Note: the PDK is modified. The flow below ran on ASAP7 with modified .lib files, in which the cells' delays, pin capacitances and power were randomly rescaled. The results are therefore not those of the original ASAP7. The other PDK files (.lef, .gds, wire RC) are unchanged.

===== config.mk =====
export PLATFORM = asap7
export DESIGN_NAME = ram_port_arbiter
export DESIGN_NICKNAME = d
export VERILOG_FILES = /design/src/rtl/ram_port_arbiter.sv
export SDC_FILE = /design/constraint.sdc
export NUM_CORES = 1
export LEC_CHECK = 0
export ABC_CLOCK_PERIOD_IN_PS = 350
export BUFFER_PORTS_ARGS = -buffer_cell BUFx2_ASAP7_75t_R
export CAP_MARGIN = 20
export CORE_AREA = 2 2 15.5 15.7
export CORNER = TC
export CTS_BUF_LIST = BUFx4_ASAP7_75t_R BUFx8_ASAP7_75t_R
export DETAILED_ROUTE_END_ITERATION = 12
export DIE_AREA = 0 0 17.5 17.7
export HOLD_SLACK_MARGIN = 8.0
export PLACE_DENSITY = 0.77
export SYNTH_ARGS = -nofsm -noshare
export SYNTH_HDL_FRONTEND = slang
export SYNTH_SLANG_ARGS = --single-unit
export TC_NLDM_LIB_FILES = /design/modified/asap7sc7p5t_AO_RVT_TT_nldm_211120.lib /design/modified/asap7sc7p5t_INVBUF_RVT_TT_nldm_220122.lib /design/modified/asap7sc7p5t_OA_RVT_TT_nldm_211120.lib /design/modified/asap7sc7p5t_SIMPLE_RVT_TT_nldm_211120.lib /design/modified/asap7sc7p5t_SEQ_RVT_TT_nldm_220123.lib

===== constraint.sdc =====
# times in ps, capacitances in fF
create_clock -name CLK -period 350 [get_ports CLK]
set_input_delay 35 -clock CLK [delete_from_list [all_inputs] [get_ports CLK]]
set_output_delay 35 -clock CLK [all_outputs]
set_load 1 [all_outputs]

===== src/rtl/ram_port_arbiter.sv =====
// ram_port_arbiter: round-robin owner of the single RAM port.
// One requester is granted at a time. The grant is held until RAM answers
// ACCESS or ERROR, or until the owner drops its request. A locked owner may
// keep the port for up to MAXBURST back-to-back accesses. Every grant ends
// with a one-cycle RELEASE bubble.

// Per-requester response slice: forwards RAM status to the owner only.
module ram_port_arbiter_lane (
  input  logic        sel,
  input  logic [1:0]  ramstate,
  input  logic [31:0] ramload,
  output logic        rwait,
  output logic [31:0] rload,
  output logic        rerr
);
  // Only the selected lane sees completion, data and error; others idle.
  always_comb begin
    rwait = 1'b1;
    rload = '0;
    rerr  = 1'b0;
    if (sel) begin
      rwait = (ramstate != 2'd2);
      rload = ramload;
      rerr  = (ramstate == 2'd3);
    end
  end
endmodule

module ram_port_arbiter #(
  parameter int NREQ     = 4,
  parameter int MAXBURST = 4
) (
  input  logic                  CLK,
  input  logic                  RST,
  input  logic [NREQ-1:0]       REN,
  input  logic [NREQ-1:0]       WEN,
  input  logic [NREQ-1:0][31:0] addr,
  input  logic [NREQ-1:0][31:0] store,
  input  logic [NREQ-1:0]       lock,
  output logic [NREQ-1:0]       rwait,
  output logic [NREQ-1:0][31:0] rload,
  output logic [NREQ-1:0]       rerr,
  output logic                  ramREN,
  output logic                  ramWEN,
  output logic [31:0]           ramaddr,
  output logic [31:0]           ramstore,
  input  logic [31:0]           ramload,
  input  logic [1:0]            ramstate,
  output logic [2:0]            owner
);
  localparam int IW = (NREQ > 1) ? $clog2(NREQ) : 1;
  localparam logic [1:0] RS_ACCESS = 2'd2;
  localparam logic [1:0] RS_ERROR  = 2'd3;

  typedef enum logic [1:0] {IDLE, GRANT, RELEASE} state_t;

  state_t          state;
  logic [2:0]      rr_ptr;
  logic [3:0]      burst_cnt;

  logic [NREQ-1:0] act;
  logic [IW-1:0]   oidx;
  logic            granted;
  logic            own_act;
  logic            is_access;
  logic            is_error;
  logic [2:0]      next_ptr;
  logic            pick_found;
  logic [2:0]      pick_idx;
  logic [3:0]      sum;
  logic [NREQ-1:0] sel;

  assign act       = REN | WEN;
  assign oidx      = owner[IW-1:0];
  assign granted   = (state == GRANT);
  assign own_act   = act[oidx];
  assign is_access = (ramstate == RS_ACCESS);
  assign is_error  = (ramstate == RS_ERROR);
  assign next_ptr  = (owner == 3'(NREQ-1)) ? 3'd0 : owner + 3'd1;

  // First active requester at or after rr_ptr; scanning downward lets the
  // nearest candidate overwrite farther ones.
  always_comb begin
    pick_found = 1'b0;
    pick_idx   = '0;
    sum        = '0;
    for (int k = NREQ-1; k >= 0; k--) begin
      sum = {1'b0, rr_ptr} + 4'(k);
      if (sum >= 4'(NREQ)) sum = sum - 4'(NREQ);
      if (act[sum[IW-1:0]]) begin
        pick_found = 1'b1;
        pick_idx   = sum[2:0];
      end
    end
  end

  // RAM side follows the owner combinationally; ERROR drops the enables.
  always_comb begin
    ramREN   = 1'b0;
    ramWEN   = 1'b0;
    ramaddr  = '0;
    ramstore = '0;
    if (granted) begin
      ramaddr  = addr[oidx];
      ramstore = store[oidx];
      ramWEN   = WEN[oidx] & ~is_error;
      ramREN   = REN[oidx] & ~WEN[oidx] & ~is_error;
    end
  end

  genvar gi;
  generate
    for (gi = 0; gi < NREQ; gi++) begin : g_lane
      assign sel[gi] = granted && (oidx == IW'(gi));
      ram_port_arbiter_lane u_lane (
        .sel      (sel[gi]),
        .ramstate (ramstate),
        .ramload  (ramload),
        .rwait    (rwait[gi]),
        .rload    (rload[gi]),
        .rerr     (rerr[gi])
      );
    end
  endgenerate

  // Grant FSM: pick in IDLE, hold/burst in GRANT, one bubble in RELEASE.
  always_ff @(posedge CLK) begin
    if (RST) begin
      state     <= IDLE;
      owner     <= '0;
      rr_ptr    <= '0;
      burst_cnt <= '0;
    end else begin
      case (state)
        IDLE: begin
          if (pick_found) begin
            owner     <= pick_idx;
            burst_cnt <= 4'd1;
            state     <= GRANT;
          end
        end
        GRANT: begin
          if (!own_act) begin
            // withdrawn request: no completion, fairness pointer untouched
            state <= RELEASE;
          end else if (is_access) begin
            if (lock[oidx] && (burst_cnt < 4'(MAXBURST))) begin
              burst_cnt <= burst_cnt + 4'd1;
            end else begin
              state  <= RELEASE;
              rr_ptr <= next_ptr;
            end
          end else if (is_error) begin
            state  <= RELEASE;
            rr_ptr <= next_ptr;
          end
        end
        RELEASE: state <= IDLE;
        default: state <= IDLE;
      endcase
    end
  end
endmodule

===== asap7_excerpts/config.mk =====
# From asap7/config.mk (excerpt)
# The design's config.mk overrides what is set with ?=.
export DONT_USE_CELLS          = *x1p*_ASAP7* *xp*_ASAP7*
export DONT_USE_CELLS          += SDF* ICG*
export MIN_ROUTING_LAYER       ?= M2
export MIN_CLK_ROUTING_LAYER   ?= M4
export MAX_ROUTING_LAYER       ?= M7

===== asap7_excerpts/tech.lef =====
# From asap7/lef/asap7_tech_1x_201209.lef (excerpt)
LAYER M1
  TYPE ROUTING ;
  DIRECTION VERTICAL ;
  PITCH 0.036 ;
  WIDTH 0.018 ;
END M1
LAYER M2
  TYPE ROUTING ;
  DIRECTION HORIZONTAL ;
  WIDTH 0.018 ;
  PITCH 0.045 0.036 ;
END M2
LAYER M3
  TYPE ROUTING ;
  DIRECTION VERTICAL ;
  PITCH 0.036 ;
  WIDTH 0.018 ;
END M3
LAYER M4
  TYPE ROUTING ;
  DIRECTION HORIZONTAL ;
  PITCH 0.048 ;
  WIDTH 0.024 ;
END M4
LAYER M5
  TYPE ROUTING ;
  DIRECTION VERTICAL ;
  PITCH 0.048 ;
  WIDTH 0.024 ;
END M5
LAYER M6
  TYPE ROUTING ;
  DIRECTION HORIZONTAL ;
  PITCH 0.064 ;
  WIDTH 0.032 ;
END M6
LAYER M7
  TYPE ROUTING ;
  DIRECTION VERTICAL ;
  PITCH 0.064 ;
  WIDTH 0.032 ;
  TYPE ROUTING ;
  DIRECTION VERTICAL ;
END M7
# From asap7/lef/asap7sc7p5t_28_R_1x_220121a.lef (excerpt)
SITE asap7sc7p5t
  CLASS CORE ;
  SIZE 0.054 BY 0.270 ;
END asap7sc7p5t

===== asap7_excerpts/setRC.tcl =====
# From asap7/setRC.tcl (excerpt)
# kohm/um and fF/um, for estimates until the routed wires are extracted.
set_layer_rc -layer M2 -resistance 4.62311E-02 -capacitance 1.84542E-01
set_layer_rc -layer M3 -resistance 3.63251E-02 -capacitance 1.53955E-01
set_layer_rc -layer M4 -resistance 2.03083E-02 -capacitance 1.89434E-01
set_layer_rc -layer M5 -resistance 1.93005E-02 -capacitance 1.71593E-01
set_layer_rc -layer M6 -resistance 1.18619E-02 -capacitance 1.76146E-01
set_layer_rc -layer M7 -resistance 1.25311E-02 -capacitance 1.47030E-01
set_wire_rc -signal -resistance 3.23151E-02 -capacitance 1.73323E-01
set_wire_rc -clock -resistance 5.13971E-02 -capacitance 1.44549E-01

===== asap7_excerpts/modified/cells.lib =====
/* modified .lib (not the original values) */
/* Excerpt of the modified library that the flow read. It holds, for a selection of cell families,
   the type with the most instances after synthesis of the first run. Some cells of the worst setup
   path after synthesis of the first run are included. Delay tables are given for some arcs of that
   path, cut to the rows and columns near its slews and loads. The other tables are samples, cut to
   their first index points. All files have the units and conditions of the first. Everything else
   is left out. */
/* /design/modified/asap7sc7p5t_AO_RVT_TT_nldm_211120.lib (modified) */
library (asap7sc7p5t_AO_RVT_TT_nldm_211120) {
  delay_model : table_lookup;
  capacitive_load_unit (1,ff);
  leakage_power_unit : "1pW";
  time_unit : "1ps";
  voltage_unit : "1V";
  input_threshold_pct_fall : 50;
  input_threshold_pct_rise : 50;
  nom_voltage : 0.7;
  output_threshold_pct_fall : 50;
  output_threshold_pct_rise : 50;
  slew_lower_threshold_pct_fall : 10;
  slew_lower_threshold_pct_rise : 10;
  slew_upper_threshold_pct_fall : 90;
  slew_upper_threshold_pct_rise : 90;
  lu_table_template (delay_template_7x7_x1) {
    variable_1 : input_net_transition;
    variable_2 : total_output_net_capacitance;
  }
  power_lut_template (power_template_7x7_x1) {
    variable_1 : input_transition_time;
    variable_2 : total_output_net_capacitance;
  }
  cell (AO21x1_ASAP7_75t_R) {
    area : 0.08748;
    leakage_power () {
      value : 178.36;
    }
    pin (Y) {
      direction : output;
      function : "(A1 * A2) + (B)";
      timing () {
        related_pin : "A1";
        timing_sense : positive_unate;
        timing_type : combinational;
        cell_rise (delay_template_7x7_x1) {
          index_1 ("5, 10");
          index_2 ("0.72, 1.44, 2.88");
          values ( \
            "18.1748, 21.742, 28.2241", \
            "19.3824, 22.9479, 29.4241" \
          );
        }
      }
      internal_power () {
        related_pin : "B";
        when : "(!A1 * !A2)";
        rise_power (power_template_7x7_x1) {
          index_1 ("5, 10, 20");
          index_2 ("0.72, 1.44, 2.88");
          values ( \
            "0.0818683, 0.0851521, 0.0878405", \
            "0.0784987, 0.081597, 0.0843842", \
            "0.0751972, 0.0778084, 0.0813256" \
          );
        }
      }
    }
    pin (A1) {
      direction : input;
      capacitance : 0.428139;
    }
    pin (A2) {
      direction : input;
      capacitance : 0.438915;
    }
    pin (B) {
      direction : input;
      capacitance : 0.439467;
    }
  }
}
/* /design/modified/asap7sc7p5t_INVBUF_RVT_TT_nldm_220122.lib (modified) */
library (asap7sc7p5t_INVBUF_RVT_TT_nldm_211120) {
  lu_table_template (delay_template_7x7_x1) {
    variable_1 : input_net_transition;
    variable_2 : total_output_net_capacitance;
  }
  cell (BUFx2_ASAP7_75t_R) {
    area : 0.0729;
    leakage_power () {
      value : 346.522;
    }
    pin (Y) {
      direction : output;
      function : "A";
      timing () {
        related_pin : "A";
        timing_sense : positive_unate;
        timing_type : combinational;
        cell_fall (delay_template_7x7_x1) {
          index_1 ("10, 20, 40");
          index_2 ("1.44, 2.88");
          values ( \
            "21.162, 24.3859", \
            "25.026, 28.1601", \
            "31.7849, 35.0927" \
          );
        }
      }
    }
    pin (A) {
      direction : input;
      capacitance : 0.619764;
    }
  }
  cell (BUFx6f_ASAP7_75t_R) {
    area : 0.1458;
    pin (Y) {
      direction : output;
      function : "A";
      timing () {
        related_pin : "A";
        timing_sense : positive_unate;
        timing_type : combinational;
        cell_fall (delay_template_7x7_x1) {
          index_1 ("10, 20, 40");
          index_2 ("5.76, 11.52, 23.04");
          values ( \
            "20.933, 24.8888, 31.9464", \
            "24.6528, 28.609, 35.6498", \
            "31.0824, 35.176, 42.2746" \
          );
        }
      }
    }
    pin (A) {
      direction : input;
      capacitance : 1.39533;
    }
  }
  cell (INVx1_ASAP7_75t_R) {
    area : 0.04374;
    leakage_power () {
      value : 70.5991;
    }
    pin (Y) {
      direction : output;
      function : "!A";
      timing () {
        related_pin : "A";
        timing_sense : negative_unate;
        timing_type : combinational;
        cell_rise (delay_template_7x7_x1) {
          index_1 ("10, 20");
          index_2 ("5.76, 11.52, 23.04");
          values ( \
            "20.1166, 36.009, 67.7418", \
            "22.7203, 38.5293, 70.3542" \
          );
        }
      }
    }
    pin (A) {
      direction : input;
      capacitance : 0.725316;
    }
  }
}
/* /design/modified/asap7sc7p5t_OA_RVT_TT_nldm_211120.lib (modified) */
library (asap7sc7p5t_OA_RVT_TT_nldm_211120) {
  lu_table_template (delay_template_7x7_x1) {
    variable_1 : input_net_transition;
    variable_2 : total_output_net_capacitance;
  }
  power_lut_template (power_template_7x7_x1) {
    variable_1 : input_transition_time;
    variable_2 : total_output_net_capacitance;
  }
  cell (OA211x2_ASAP7_75t_R) {
    area : 0.11664;
    leakage_power () {
      value : 304.216;
    }
    pin (Y) {
      direction : output;
      function : "(A1 * B * C) + (A2 * B * C)";
      timing () {
        related_pin : "A1";
        timing_sense : positive_unate;
        timing_type : combinational;
        cell_rise (delay_template_7x7_x1) {
          index_1 ("5, 10");
          index_2 ("1.44, 2.88");
          values ( \
            "19.7974, 22.948", \
            "20.8577, 24.0124" \
          );
        }
      }
      internal_power () {
        related_pin : "C";
        when : "(!A1 * A2 * B)";
        rise_power (power_template_7x7_x1) {
          index_1 ("5, 10");
          index_2 ("1.44, 2.88, 5.76");
          values ( \
            "0.14961, 0.154524, 0.160803", \
            "0.148043, 0.153068, 0.159778" \
          );
        }
      }
    }
    pin (A1) {
      direction : input;
      capacitance : 0.497854;
    }
    pin (A2) {
      direction : input;
      capacitance : 0.527246;
    }
    pin (B) {
      direction : input;
      capacitance : 0.401688;
    }
    pin (C) {
      direction : input;
      capacitance : 0.412543;
    }
  }
}
/* /design/modified/asap7sc7p5t_SIMPLE_RVT_TT_nldm_211120.lib (modified) */
library (asap7sc7p5t_SIMPLE_RVT_TT_nldm_211120) {
  lu_table_template (delay_template_7x7_x1) {
    variable_1 : input_net_transition;
    variable_2 : total_output_net_capacitance;
  }
  power_lut_template (power_template_7x7_x1) {
    variable_1 : input_transition_time;
    variable_2 : total_output_net_capacitance;
  }
  cell (AND2x2_ASAP7_75t_R) {
    area : 0.08748;
    leakage_power () {
      value : 185.735;
    }
    pin (Y) {
      direction : output;
      function : "(A * B)";
      internal_power () {
        related_pin : "B";
        rise_power (power_template_7x7_x1) {
          index_1 ("5, 10, 20");
          index_2 ("1.44, 2.88, 5.76");
          values ( \
            "0.120817, 0.126287, 0.131887", \
            "0.118483, 0.123893, 0.129622", \
            "0.11428, 0.117419, 0.122416" \
          );
        }
      }
    }
    pin (A) {
      direction : input;
      capacitance : 0.44466;
    }
    pin (B) {
      direction : input;
      capacitance : 0.484216;
    }
  }
  cell (AND3x1_ASAP7_75t_R) {
    area : 0.08748;
    pin (Y) {
      direction : output;
      function : "(A * B * C)";
      timing () {
        related_pin : "B";
        timing_sense : positive_unate;
        timing_type : combinational;
        cell_rise (delay_template_7x7_x1) {
          index_1 ("10, 20, 40, 80");
          index_2 ("1.44, 2.88, 5.76, 11.52");
          values ( \
            "32.5719, 40.1214, 53.9586, 80.71", \
            "35.1931, 42.732, 56.5551, 83.3168", \
            "39.8981, 47.5518, 61.458, 88.2305", \
            "46.7576, 54.5551, 68.6706, 95.7145" \
          );
        }
      }
    }
    pin (A) {
      direction : input;
      capacitance : 0.542575;
    }
    pin (B) {
      direction : input;
      capacitance : 0.508774;
    }
    pin (C) {
      direction : input;
      capacitance : 0.508107;
    }
  }
  cell (NAND2x1_ASAP7_75t_R) {
    area : 0.08748;
    leakage_power () {
      value : 197.069;
    }
    pin (Y) {
      direction : output;
      function : "(!A) + (!B)";
      timing () {
        related_pin : "A";
        timing_sense : negative_unate;
        timing_type : combinational;
        cell_fall (delay_template_7x7_x1) {
          index_1 ("10, 20, 40");
          index_2 ("0.72, 1.44, 2.88");
          values ( \
            "7.40236, 9.1901, 12.6907", \
            "8.93483, 11.0384, 14.7737", \
            "11.1068, 13.6996, 18.066" \
          );
        }
      }
    }
    pin (A) {
      direction : input;
      capacitance : 1.00999;
    }
    pin (B) {
      direction : input;
      capacitance : 1.01014;
    }
  }
  cell (NOR2x1_ASAP7_75t_R) {
    area : 0.08748;
    leakage_power () {
      value : 206.798;
    }
    pin (Y) {
      direction : output;
      function : "(!A * !B)";
      timing () {
        related_pin : "A";
        timing_sense : negative_unate;
        timing_type : combinational;
        cell_rise (delay_template_7x7_x1) {
          index_1 ("5, 10");
          index_2 ("0.72, 1.44, 2.88");
          values ( \
            "7.12204, 9.27502, 13.5164", \
            "8.27587, 10.4459, 14.7093" \
          );
        }
      }
    }
    pin (A) {
      direction : input;
      capacitance : 0.941278;
    }
    pin (B) {
      direction : input;
      capacitance : 0.956149;
    }
  }
  cell (OR2x2_ASAP7_75t_R) {
    area : 0.08748;
    leakage_power () {
      value : 397.993;
    }
    pin (Y) {
      direction : output;
      function : "(A) + (B)";
      timing () {
        related_pin : "A";
        timing_sense : positive_unate;
        timing_type : combinational;
        cell_rise (delay_template_7x7_x1) {
          index_1 ("5, 10, 20");
          index_2 ("1.44, 2.88");
          values ( \
            "24.1102, 28.5065", \
            "26.4091, 30.8262", \
            "30.7972, 35.1573" \
          );
        }
      }
    }
    pin (A) {
      direction : input;
      capacitance : 0.435777;
    }
    pin (B) {
      direction : input;
      capacitance : 0.447857;
    }
  }
  cell (XOR2x2_ASAP7_75t_R) {
    area : 0.16038;
    leakage_power () {
      value : 320.655;
    }
    pin (Y) {
      direction : output;
      function : "(A * !B) + (!A * B)";
      timing () {
        related_pin : "A";
        timing_sense : positive_unate;
        timing_type : combinational;
        when : "!B";
        cell_rise (delay_template_7x7_x1) {
          index_1 ("5, 10");
          index_2 ("1.44, 2.88");
          values ( \
            "29.5646, 34.5786", \
            "31.1128, 36.1234" \
          );
        }
      }
    }
    pin (A) {
      direction : input;
      capacitance : 1.04975;
    }
    pin (B) {
      direction : input;
      capacitance : 1.10812;
    }
  }
}
/* /design/modified/asap7sc7p5t_SEQ_RVT_TT_nldm_220123.lib (modified) */
library (asap7sc7p5t_SEQ_RVT_TT_nldm_220123) {
  lu_table_template (delay_template_7x7) {
    variable_1 : input_net_transition;
    variable_2 : total_output_net_capacitance;
  }
  cell (DFFHQNx1_ASAP7_75t_R) {
    area : 0.2916;
    leakage_power () {
      value : 289.469;
    }
    pin (QN) {
      direction : output;
      function : "IQN";
      timing () {
        related_pin : "CLK";
        timing_sense : non_unate;
        timing_type : rising_edge;
        cell_fall (delay_template_7x7) {
          index_1 ("5, 10, 20");
          index_2 ("0.72, 1.44");
          values ( \
            "37.2251, 41.5159", \
            "38.6509, 42.9405", \
            "41.3335, 45.6243" \
          );
        }
      }
    }
    pin (CLK) {
      direction : input;
      capacitance : 0.474736;
    }
    pin (D) {
      direction : input;
      capacitance : 0.558822;
    }
    ff (IQN,IQNN) {
      clocked_on : "CLK";
      next_state : "!D";
    }
  }
}

# results with the modified .lib
Yosys cells after proc, flatten, opt, wreduce, memory -nomap -nowiden
Cells that the tools add are included.

Bits of input ports: 304. Bits in latches: 0. Memory bits (read-only): 0. Word-level logic and storage cells: 120. Bits in registers: 12. Output and inout port bits: 205. Bits in writable memories: 0. Memories kept: 0.

Equal/unequal tests: 15. Divide/modulo/power cells: 0. Multiplexer cells: 63. Bitwise operators: 6. Shifts and indexed selects: 0. Magnitude comparators: 10. Multipliers: 0. Add/subtract/negate cells: 9. Reduce and logical (&&, ||, !) cells: 13.

Operators by type and width (count): 2-to-1 mux 32 bit (8); binary-select mux 32 bit (select 2 bit) (2); 2-to-1 mux 3 bit (12); 2-to-1 mux 1 bit (22); binary-select mux 1 bit (select 2 bit) (8); 2-to-1 mux 4 bit (4); < comparator 2 x 3 -> 1 bit (second input constant) (5); >= comparator 4 x 3 -> 1 bit (second input constant) (3); subtractor 3 bit (second input constant) (4); 2-to-1 mux 2 bit (5); adder 3 x 2 -> 4 bit (second input constant) (2); == test 2 bit (second input constant) (4); one-hot mux 4 bit (2 select lines) (1); inequality test 2 x 1 -> 1 bit (second input constant) (3); inequality test 2 bit (second input constant) (3); logical AND 1 bit (5); AND reduction 5 bit (1); adder 3 x 1 -> 4 bit (second input constant) (1); adder 4 x 1 -> 4 bit (second input constant) (1); == test 2 x 1 -> 1 bit (second input constant) (2); logical NOT 2 bit (2); < comparator 4 x 3 -> 1 bit (second input constant) (1); inequality test 4 x 2 -> 1 bit (second input constant) (1); inequality test 4 bit (second input constant) (1); other kinds (11) (15).

Longest topological paths before layout
Gate-level depths: netlist of the first run.

Depth after elaboration: 11. Depth in mapped cells: 7.

By module
From an unflattened synthesis of the first run, not the netlist that was laid out.

Cell total of the unflattened synthesis: 721. Area total of the unflattened synthesis: 67.812 um2.

By module, submodules not included: ram_port_arbiter (sequential area each 3.499 um2, instances 1, area each 53.815 um2, cells each 565); ram_port_arbiter_lane (sequential area each 0.000 um2, instances 4, area each 3.499 um2, cells each 39).

Least setup slack after synthesis of the first run
Ideal clock, no wire load.

Path type: register to output. Start point: register owner[1]. End point: output rwait[2]. Cell stages (with the launch flop): 8. Slack: 74.8 ps. Arrival: 240.2 ps. Path through: DFFHQNx1 > BUFx6f > INVx1 > BUFx2 > AND3x1 > BUFx2 > NAND2x1 > BUFx2.

Word-level cells in the longest chain between the ends: 3.

RTL lines: start: declaration (line 49) `output logic [2:0] owner`; start signal: assignment (line 137) `owner <= pick_idx;`; == test 2 bit (line 114) `assign sel[gi] = granted && (oidx == IW'(gi));`; logical AND 1 bit (line 114); 2-to-1 mux 1 bit (line 21) `if (sel) begin`; end: declaration (line 40) `output logic [NREQ-1:0] rwait,`.

No other way between the ends.

Worst setup path in the final report of the first run
Start point: register owner[1]. End point: output ramstore[7].

Word-level cells in the longest chain between the ends: 3.

RTL lines: binary-select mux 32 bit (select 2 bit) (line 105) `ramstore = store[oidx];`; 2-to-1 mux 32 bit (implied by the code) (line 105); 2-to-1 mux 32 bit (line 103) `if (granted) begin`; end: declaration (line 46) `output logic [31:0] ramstore,`.

No other way between the ends. The select of a mux whose other input is x is not followed.

Cells and area after synthesis of the first run, for the excerpt's cell types
Instances and area: AND2x2 (count 234, area of all instances 20.470 um2); AO21x1 (count 136, area of all instances 11.897 um2); OA211x2 (count 74, area of all instances 8.631 um2); BUFx2 (count 74, area of all instances 5.395 um2); OR2x2 (count 70, area of all instances 6.124 um2); AND3x1 (count 43, area of all instances 3.762 um2); INVx1 (count 16, area of all instances 0.700 um2); DFFHQNx1 (count 12, area of all instances 3.499 um2); NAND2x1 (count 12, area of all instances 1.050 um2); NOR2x1 (count 6, area of all instances 0.525 um2); XOR2x2 (count 1, area of all instances 0.160 um2); BUFx6f (count 1, area of all instances 0.146 um2); other types (21) (count 42, area of all instances 5.176 um2); total (count 721, area of all instances 67.535 um2).

Cell delays on the worst setup path before layout of the first run
Ideal clock, no wire load.

Path type: register to output. Launch clock arrival: 0.0 ps.

Arcs: DFFHQNx1 (timing arc CLK->QN, edge in and out rise->fall, input transition 0.0 ps, output load 1.40 fF, cell delay 39.8 ps); BUFx6f (timing arc A->Y, edge in and out fall->fall, input transition 20.1 ps, output load 6.60 fF, cell delay 25.3 ps); INVx1 (timing arc A->Y, edge in and out fall->rise, input transition 12.9 ps, output load 6.09 fF, cell delay 21.8 ps); BUFx2 (timing arc A->Y, edge in and out rise->rise, input transition 38.8 ps, output load 4.44 fF, cell delay 35.7 ps); AND3x1 (timing arc B->Y, edge in and out rise->rise, input transition 25.1 ps, output load 3.82 fF, cell delay 48.5 ps); BUFx2 (timing arc A->Y, edge in and out rise->rise, input transition 45.6 ps, output load 5.37 fF, cell delay 39.2 ps); NAND2x1 (timing arc A->Y, edge in and out rise->fall, input transition 29.3 ps, output load 0.62 fF, cell delay 9.6 ps); BUFx2 (timing arc A->Y, edge in and out fall->fall, input transition 10.1 ps, output load 1.00 fF, cell delay 20.2 ps).

Arrival: 240.2 ps. Required time: 315.0 ps. Slack: 74.8 ps.

# results with the modified .lib
==> flow_metrics.tcl, run 1 <==
set metrics [dict create \
    die_x_um 17.50 \
    dr_wl_m4_um 744 \
    slowest_delay_ps 66 \
    synth_fa_ha_area_share_pct 0 \
    synth-seq-cells 12 \
    async_flop_share_pct 0 \
    grt_pass1_wl_um 4984 \
    yosysWarnings 1 \
    rsz0062_at_grt "yes" \
    cap_violations 0 \
    finalHoldViolCount 0 \
    ys_types 33 \
    hp-class "input port to flop" \
    gp_congestion 0.6255 \
    crit_type "flop to output pin" \
    h-tree-depth 1 \
    power_density_mw_per_mm2 4502 \
    grt_max_degree 85 \
    tightest_slew_ps 123.3 \
    syn2layout_area_growth_pct 54.84 \
    clk_pin_slew_worst_paths_ps 19 \
    utilization_pct 57.61 \
    netlist_area_um2 67.54 \
    worstPathCellList "BUFx12f > AND2x2 > AO21x1 > OR2x2 > OA211x2 > BUFx2" \
    finalSetupViolCount 30 \
    ant_nets 0 \
    synth_top_cells_by_area "AND2x2 (30%), AO21x1 (18%), OA211x2 (13%)" \
    final_nets 1481 \
    p_leak_nw 223.9 \
    m2_length_um 969 \
    max_freq_mhz 2647 \
    cts_setup_buffers 0 \
    synth_flop_cell "DFFHQNx1" \
    synth_top_area_share_pct 30.31 \
    syn-num-nets 1025 \
    nFillCells 1042 \
    synthSimpleGateAreaFrac_pct 49.94 \
    clock-sinks 12 \
    yosysMostFrequentCell "AND2x2" \
    start_util_pct 37.21 \
    violations "setup timing" \
    chipHeight_um 17.70 \
    outcome "complete, but fails checks" \
    ios 509 \
    cp.arrival_ps 343 \
    io_buffers 508 \
    period_needed_ps 377.8 \
    rows 50 \
    grt_pass1_vias 7738 \
    clock_skew_ps 2.826 \
    clock_latency_ps 52 \
    cp_max_fo 84 \
    antenna_cells 0 \
    drt_pass1_iterations 5 \
    max-clock-path-buffers 2 \
    gr-usage-all-layers_pct 12.88 \
    design.die.area_um2 309.8 \
    vias 8833 \
    worstSetupStartpointType "flop" \
    synth_compound_area_share_pct 35.19 \
    cts_tree "built" \
    netlist.top_cell.by_area "AND2x2" \
    cp_slowest_cell "DFFHQNx2" \
    timing.final.crit_share_pct 107.9 \
    synthCells 721 \
    ys_top_cells_by_count "AND2x2 (234), AO21x1 (136), BUFx2 (74), OA211x2 (74), OR2x2 (70)" \
    vdd_drop_max_uv 1702 \
    timing.final.ws_setup_ps -27.81 \
    core_area_um2 181.5 \
    worstPathRequired_ps 315 \
    drtIter0Drc 262 \
    ys_seq_area_share_pct 5.181 \
    grt.overflow.total 0 \
    drc_errors 0 \
    avgViaCountPerCell 6.922 \
    report.final.slew_viol_count 0 \
    synth_comb_area_leader "simple AND/OR/NAND/NOR gates" \
    syn_area_per_cell_um2 0.09367 \
    place_hpwl_um 3072 \
    wl_per_cell_um 2.817 \
    wl_m3_um 1456 \
    synth-xor-area-share_pct 0.2375 \
    cts_root_buf "BUFx4" \
    relSlewSlack_pct 61.47 \
    wl_um 3594 \
    crit_path_end_kind "output pin" \
    cts_made_buffers 3 \
    drive_gt1_share_pct 78.66 \
    post-place-ws_ps 44.10 \
]
## cell type report
type	count	area [um^2]	area share, %
sequential	12	3.514	3.360
multi-input combinational	616	57.77	55.24
inverter	17	0.7727	0.7390
timing repair buffer	527	39.19	37.48
clock buffer	4	0.4082	0.3904
tap	100	2.916	2.789
## critical path: cells and delay by family, from the launching register on
kind                   cells  cell delay [ps]
AND/OR/NAND/NOR            2               82
AO/OA/AOI/OAI              2               51
flip-flops                 1               66
buffers and inverters      2               56
## cells in the final DEF, fill, tap and decap left out, types with 3 or more instances in the layout
cell type | Yosys | layout
OR4x1 | 6 | 6
BUFx2 | 74 | 509
OR2x2 | 70 | 70
INVx1 | 16 | 15
OR3x1 | 6 | 6
AND2x2 | 234 | 232
OA21x2 | 7 | 7
OAI21x1 | 3 | 3
BUFx6f | 1 | 5
AO21x1 | 136 | 136
NOR2x1 | 6 | 6
DFFHQNx1 | 12 | 11
BUFx3 | 1 | 9
NAND2x1 | 12 | 12
AND3x1 | 43 | 43
BUFx4 | 0 | 7
OA211x2 | 74 | 74
## worst paths after layout
path                          endpoint                      start  slack (ps)  cells past startpoint
min reg2reg  burst_cnt[2]$_SDFFE_PP0P_  burst_cnt[2]$_SDFFE_PP0P_          53                      1
max reg2reg     rr_ptr[2]$_SDFFE_PP0P_      owner[1]$_SDFFE_PP0P_          36                      6
min          burst_cnt[2]$_SDFFE_PP0P_                        RST          22                      3
max                        ramstore[7]      owner[1]$_SDFFE_PP0P_         -28                      6
## sequential cells by signal, summed over array words and instances (netlist names)
register,count
burst_cnt,4
state,2
rr_ptr,3
owner,3
## metrics by stage
| step | hold WS, ps | total power, mW | setup TNS, ps | cells | area (um^2) |
|---|---|---|---|---|---|
| after floorplan | 31.86 | 0.3065 | 0 | 721 | 67.53 |
| after global placement | 52.29 | 0.4373 | 0 | 1271 | 103.8 |
| after detailed placement | 52.52 | 0.4399 | 0 | 1271 | 103.8 |
| after CTS | 22.44 | 0.4710 | 0 | 1276 | 104.3 |
| after global routing | 23.50 | 0.4935 | -262.3 | 1276 | 104.6 |
| final | 21.89 | 0.4708 | -596.9 | 1276 | 104.6 |
## per-layer routing
layer | GRT usage [%] | vias up | share of wire (%)
M7 | 0 | - | 0
M6 | 0 | 0 | 0
M1 | - | 3375 | -
M3 | 22.94 | 900 | 41
M4 | 11.10 | 301 | 21
M2 | 21.78 | 4255 | 27
M5 | 8.408 | 2 | 12
## what timing repair did
item	4_1_cts	5_1_grt
setup endpoints to repair	37	58
endpoints found under the hold margin	2	0
pin swaps	0	1
gates resized for setup	2	6
hold buffers	1	0
## kinds of logic after synthesis
kind of cell	count (synthesis)
buffers and inverters	93
AO/OA/AOI/OAI	233
XOR/XNOR	1
AND/OR/NAND/NOR	382
flip-flops	12
## where the power goes
part / total, mW / switching (mW) / internal, mW
logic: 0.403 / 0.193 / 0.210
registers: 0.0374 / 0.00444 / 0.0330
clock network: 0.0305 / 0.0136 / 0.0169
Power figures use the tool's default switching activity.
==> run 2: changes to the inputs <==
Settings changed: GPL_TIMING_DRIVEN set to 0.
# results with the modified .lib
==> run 2 against run 1 <==
Compared with the run above: the flow now finishes without violations; cell count is 4.5% higher; core utilization is 2.4 points higher; first-iteration DRC count is 23% lower; die area stayed put; critical endpoint is now ramstore[25]; largest cell class unchanged; largest power group unchanged.
==> flow_metrics.tcl, run 2 (synthesized netlist as in run 1, its figures left out) <==
set metrics [dict create \
    ant_nets 0 \
    final_common_cell "BUFx2" \
    gr-usage-all-layers_pct 14.16 \
    crit_type "flop to output pin" \
    avgViaCountPerCell 6.896 \
    io_buffers 508 \
    utilization_pct 59.98 \
    design.die.area_um2 309.8 \
    crit_path_end "ramstore[25]" \
    syn2layout_area_growth_pct 61.22 \
    vdd_drop_max_uv 1180 \
    start_util_pct 37.21 \
    worstSetupStartpointType "flop" \
    drt_pass1_iterations 4 \
    antenna_cells 0 \
    crit_path_end_kind "output pin" \
    clock_skew_ps 2.350 \
    seqCellArea_um2 3.499 \
    reg2reg_depth 6 \
    tns_ps 0 \
    hp-class "input port to flop" \
    top_register "burst_cnt" \
    finalHoldViolCount 0 \
    report.final.slew_viol_count 0 \
    outcome "complete, no violations" \
    finalSetupViolCount 0 \
    core_area_um2 181.5 \
    relSlewSlack_pct 74.19 \
    cp.arrival_ps 307 \
    grt_pass1_wl_um 5408 \
    gp_congestion 0.6413 \
    wl_um 3911 \
    worstPathRequired_ps 315 \
    clock-sinks 12 \
    clock_latency_ps 52 \
    nFillCells 1177 \
    grt_pass1_vias 8183 \
    drc_errors 0 \
    grt_max_degree 11 \
    rsz0062_at_grt "yes" \
    drive_gt1_share_pct 79.82 \
    h-tree-depth 1 \
    max-clock-path-buffers 2 \
    rr_startpoint "owner[1]$_SDFFE_PP0P_" \
    reg_top3 "burst_cnt x4, owner x3, rr_ptr x3" \
    final_nets 1540 \
    die_x_um 17.50 \
    chipHeight_um 17.70 \
    cp_max_fo 10 \
    tightest_slew_ps 82.58 \
    wl_per_cell_um 2.932 \
    ios 509 \
    cts_tree "built" \
    cap_violations 0 \
    r2r_end "rr_ptr[2]$_SDFFE_PP0P_" \
    multi_input_area_um2 58.00 \
    final_cell_mix "BUFx2 (562), AND2x2 (234), AO21x1 (136)" \
    largest_register_ff_count 4 \
    critPathLaunch "owner[1]$_SDFFE_PP0P_" \
    place_hpwl_um 3438 \
    timing.final.crit_share_pct 97.81 \
    cts_root_buf "BUFx4" \
    clk_pin_slew_worst_paths_ps 18 \
    max_freq_mhz 2921 \
    rows 50 \
    p_leak_nw 238.8 \
    dp_cells 1329 \
    period_needed_ps 342.3 \
    power_density_mw_per_mm2 4582 \
    vias 9199 \
    r2r_setup_slack_ps 84 \
    layoutNonFillerInstCount 1334 \
    cts_made_buffers 3 \
    drtIter0Drc 202 \
    grt.overflow.total 0 \
]
==> run 2: cell count changes in the layout (fill, tap and decap cells not counted), sizes merged <==
cell and delta:
BUF +58
==> run 2: timing repair <==
| item | CTS | global route |
|---|---|---|
| endpoints found under the hold margin | 2 | 0 |
| endpoints found under the setup margin | 149 | 138 |
| hold buffers | 1 | 0 |
| setup buffers | 0 | 1 |
| gates resized for setup | 24 | 13 |
| gates cloned | 0 | 0 |
| pin swaps | 0 | 0 |
==> run 2: cell type report <==
class,instances,share of cell area [%]
buffer,76,5.691
inverter,17,0.7097
clock buffer,3,0.2812
sequential,12,3.214
timing repair buffer,510,34.16
multi-input combinational,616,53.27
tap,100,2.678
==> run 2: critical path: stages (launching register included) <==
cell and delay, ps:
DFFHQNx1 45, BUFx6f 26, BUFx6f 26, BUFx4f 28, AND2x2 27, AO21x1 23, OR2x2 28, OA211x2 26
BUFx2 23
==> run 2: per-stage QoR <==
stage	total power, mW	setup slack [ps]	hold slack [ps]	instance area (um^2)
detailed placement	0.4643	2.655	52.14	107.5
CTS	0.4951	-1.563	21.35	108.5
global route	0.5202	-1.219	22.75	108.9
finish	0.4989	7.655	20.83	108.9
floorplan	0.3065	74.85	31.86	67.53
global placement	0.4624	5.321	51.12	107.5
==> run 2: how the worst min path moves through the flow <==
stage,cells past startpoint,slack [ps],from,to
2_1_floorplan,1,32,RST,state[0]$_SDFFE_PP0P_
3_3_place_gp,1,51,burst_cnt[2]$_SDFFE_PP0P_,burst_cnt[2]$_SDFFE_PP0P_
3_5_place_dp,1,52,burst_cnt[2]$_SDFFE_PP0P_,burst_cnt[2]$_SDFFE_PP0P_
4_1_cts,3,21,RST,state[0]$_SDFFE_PP0P_
5_1_grt,3,23,RST,state[0]$_SDFFE_PP0P_
6_report,3,21,RST,state[0]$_SDFFE_PP0P_
==> run 2: metal layers <==
| layer | vias to the layer above | routed length, um | GRT usage, % |
|---|---|---|---|
| M1 | 3492 | - | - |
| M2 | 4435 | 1117 | 25.97 |
| M3 | 959 | 1558 | 24.62 |
| M4 | 313 | 793 | 11.03 |
| M5 | 0 | 441 | 8.943 |
| M6 | 0 | 0 | 0 |
| M7 | - | 0 | 0 |
==> run 2: where the power goes <==
part	total, mW	leakage [nW]	internal, mW	switching (mW)
clock network	0.0271	0.910	0.0128	0.0143
logic	0.436	235	0.224	0.211
registers	0.0362	3.37	0.0329	0.00335
total	0.499	239	0.270	0.229
==> run 3: changes to the inputs <==
Settings changed: SETUP_SLACK_MARGIN set to 20.0.
# results with the modified .lib
==> run 3 against run 2 <==
Compared with the run above: clock skew shrank 0.062 ps; clock power is 1% lower; global-route usage is essentially flat; register-to-register slack lost 33 ps; die area unchanged; combinational power up 11%; critical path depth unchanged; sequential power about the same; first-iteration DRC count down 8.9%; maximum frequency up 2.5%; count of clock-buffer cells in the layout did not move; sequential cell count unchanged; critical endpoint is now ramaddr[20]; largest power group unchanged.
==> flow_metrics.tcl, run 3 (synthesized netlist as in run 1, its figures left out) <==
set metrics [dict create \
    outcome "complete, no violations" \
    p_seq_share_pct 6.7 \
    cp_max_fo 7 \
    max-clock-path-buffers 2 \
    design.die.area_um2 309.8 \
    grt_pass1_vias 8189 \
    finalHoldViolCount 0 \
    h-tree-depth 1 \
    start_util_pct 37.21 \
    power_mw 0.5455 \
    top_register "burst_cnt" \
    core_area_um2 181.5 \
    die_x_um 17.50 \
    gr-usage-all-layers_pct 14.18 \
    power_density_mw_per_mm2 4732 \
    worstPathRequired_ps 315 \
    ios 509 \
    grt_max_degree 11 \
    drtIter0Drc 184 \
    tightest_slew_ps 83.67 \
    layoutNonFillerInstCount 1350 \
    post-place-ws_ps 2.655 \
    cts_root_buf "BUFx4" \
    clkPwrFrac_pct 4.9 \
    crit_type "flop to output pin" \
    io_buffers 508 \
    report.final.slew_viol_count 0 \
    nFillCells 1147 \
    tns_ps 0 \
    crit_path_end_kind "output pin" \
    final_common_cell "BUFx2" \
    cap_violations 0 \
    timing.final.crit_share_pct 95.46 \
    drc_errors 0 \
    p_int_mw 0.3038 \
    rows 50 \
    chipHeight_um 17.70 \
    cts_tree "built" \
    largest_register_ff_count 4 \
    cp_slowest_cell "DFFHQNx1" \
    slowest_delay_ps 45 \
    max_freq_mhz 2993 \
    clock-sinks 12 \
    utilization_pct 63.50 \
    clock_latency_ps 52 \
    relSlewSlack_pct 73.85 \
    worstPathCellList "BUFx6f > BUFx12f > BUFx4f > AND2x2 > AO21x1 > OR2x2 > OA211x2 > BUFx2" \
    gp_congestion 0.6413 \
    antenna_cells 0 \
    rsz0062_at_grt "yes" \
    drt_pass1_iterations 4 \
    swShare_pct 44.25 \
    final_nets 1556 \
    ant_nets 0 \
    p_leak_nw 275.4 \
    period_needed_ps 334.1 \
    grt_pass1_wl_um 5416 \
    final_cell_mix "BUFx2 (526), AND2x2 (216), AO21x1 (136)" \
    hp-class "input port to flop" \
    reg_top3 "burst_cnt x4, owner x3, rr_ptr x3" \
    clk_pin_slew_worst_paths_ps 18 \
    place_hpwl_um 3438 \
    grt.overflow.total 0 \
    worstSetupStartpointType "flop" \
    cp.arrival_ps 299 \
    finalSetupViolCount 0 \
    vias 9332 \
    avgViaCountPerCell 6.913 \
    combPwrFrac_pct 88.4 \
    clock_skew_ps 2.288 \
    drive_gt1_share_pct 80.08 \
    vdd_drop_max_uv 1185 \
    timing.final.ws_setup_ps 15.91 \
    p_sw_mw 0.2414 \
    wl_um 4029 \
    syn2layout_area_growth_pct 70.68 \
    wl_per_cell_um 2.984 \
    dp_cells 1329 \
    cts_made_buffers 3 \
]
[run 3: power groups by stage]
stage / combinational (mW) / clock (mW) / sequential (mW)
CTS: 0.441 / 0.0266 / 0.0362
finish: 0.482 / 0.0267 / 0.0363
global route: 0.503 / 0.0282 / 0.0365
floorplan: 0.270 / 0 / 0.0368
global placement: 0.425 / 0 / 0.0371
detailed placement: 0.427 / 0 / 0.0373
[run 3: cell type report]
cell class	count	area, um^2	area share, %
clock buffers	3	0.3062	0.2656
multi-input cells	617	59.15	51.32
well taps	100	2.916	2.530
inverters	17	0.7873	0.6830
repair buffers	525	40.62	35.24
flip-flops and latches	12	3.499	3.036
plain buffers	76	7.990	6.931
[run 3: path summary, 6_finish.rpt]
kind,startpoint,to,slack [ps],cells past startpoint
hold reg to reg,burst_cnt[2]$_SDFFE_PP0P_,burst_cnt[2]$_SDFFE_PP0P_,53,1
setup reg to reg,owner[1]$_SDFFE_PP0P_,rr_ptr[2]$_SDFFE_PP0P_,50,7
hold / removal,RST,state[0]$_SDFFE_PP0P_,22,3
setup / recovery,owner[1]$_SDFFE_PP0P_,ramaddr[20],16,8
[run 3: routing by layer]
layer / track usage (%) / wire, um
M5: 8.943 / 447
M2: 26.08 / 1153
M3: 24.63 / 1630
M4: 10.97 / 798
M6: 0 / 0
M7: 0 / 0
[run 3: critical path, delay by kind of cell (launching register included)]
kind                   cells  cell delay [ps]
and+or+nand+nor            2               52
AOI/OAI and AO/OA          2               49
DFF                        1               45
buffers and inverters      4              100
[run 3: repair_timing]
| item | in CTS | in global routing |
|---|---|---|
| setup buffers | 2 | 3 |
| pin swaps | 0 | 27 |
| hold buffers | 1 | 0 |
| gates resized for setup | 56 | 112 |
| setup endpoints to repair | 164 | 166 |
| hold endpoints to repair | 2 | 0 |
| cloned | 0 | 12 |
[run 3: metrics by stage]
step / hold WS, ps / cell area, um^2
after CTS: 21.35 / 109.6
final: 22.27 / 115.3
after floorplan: 31.86 / 67.53
after detailed placement: 52.14 / 107.5
after global routing: 23.17 / 115.3
after global placement: 51.12 / 107.5
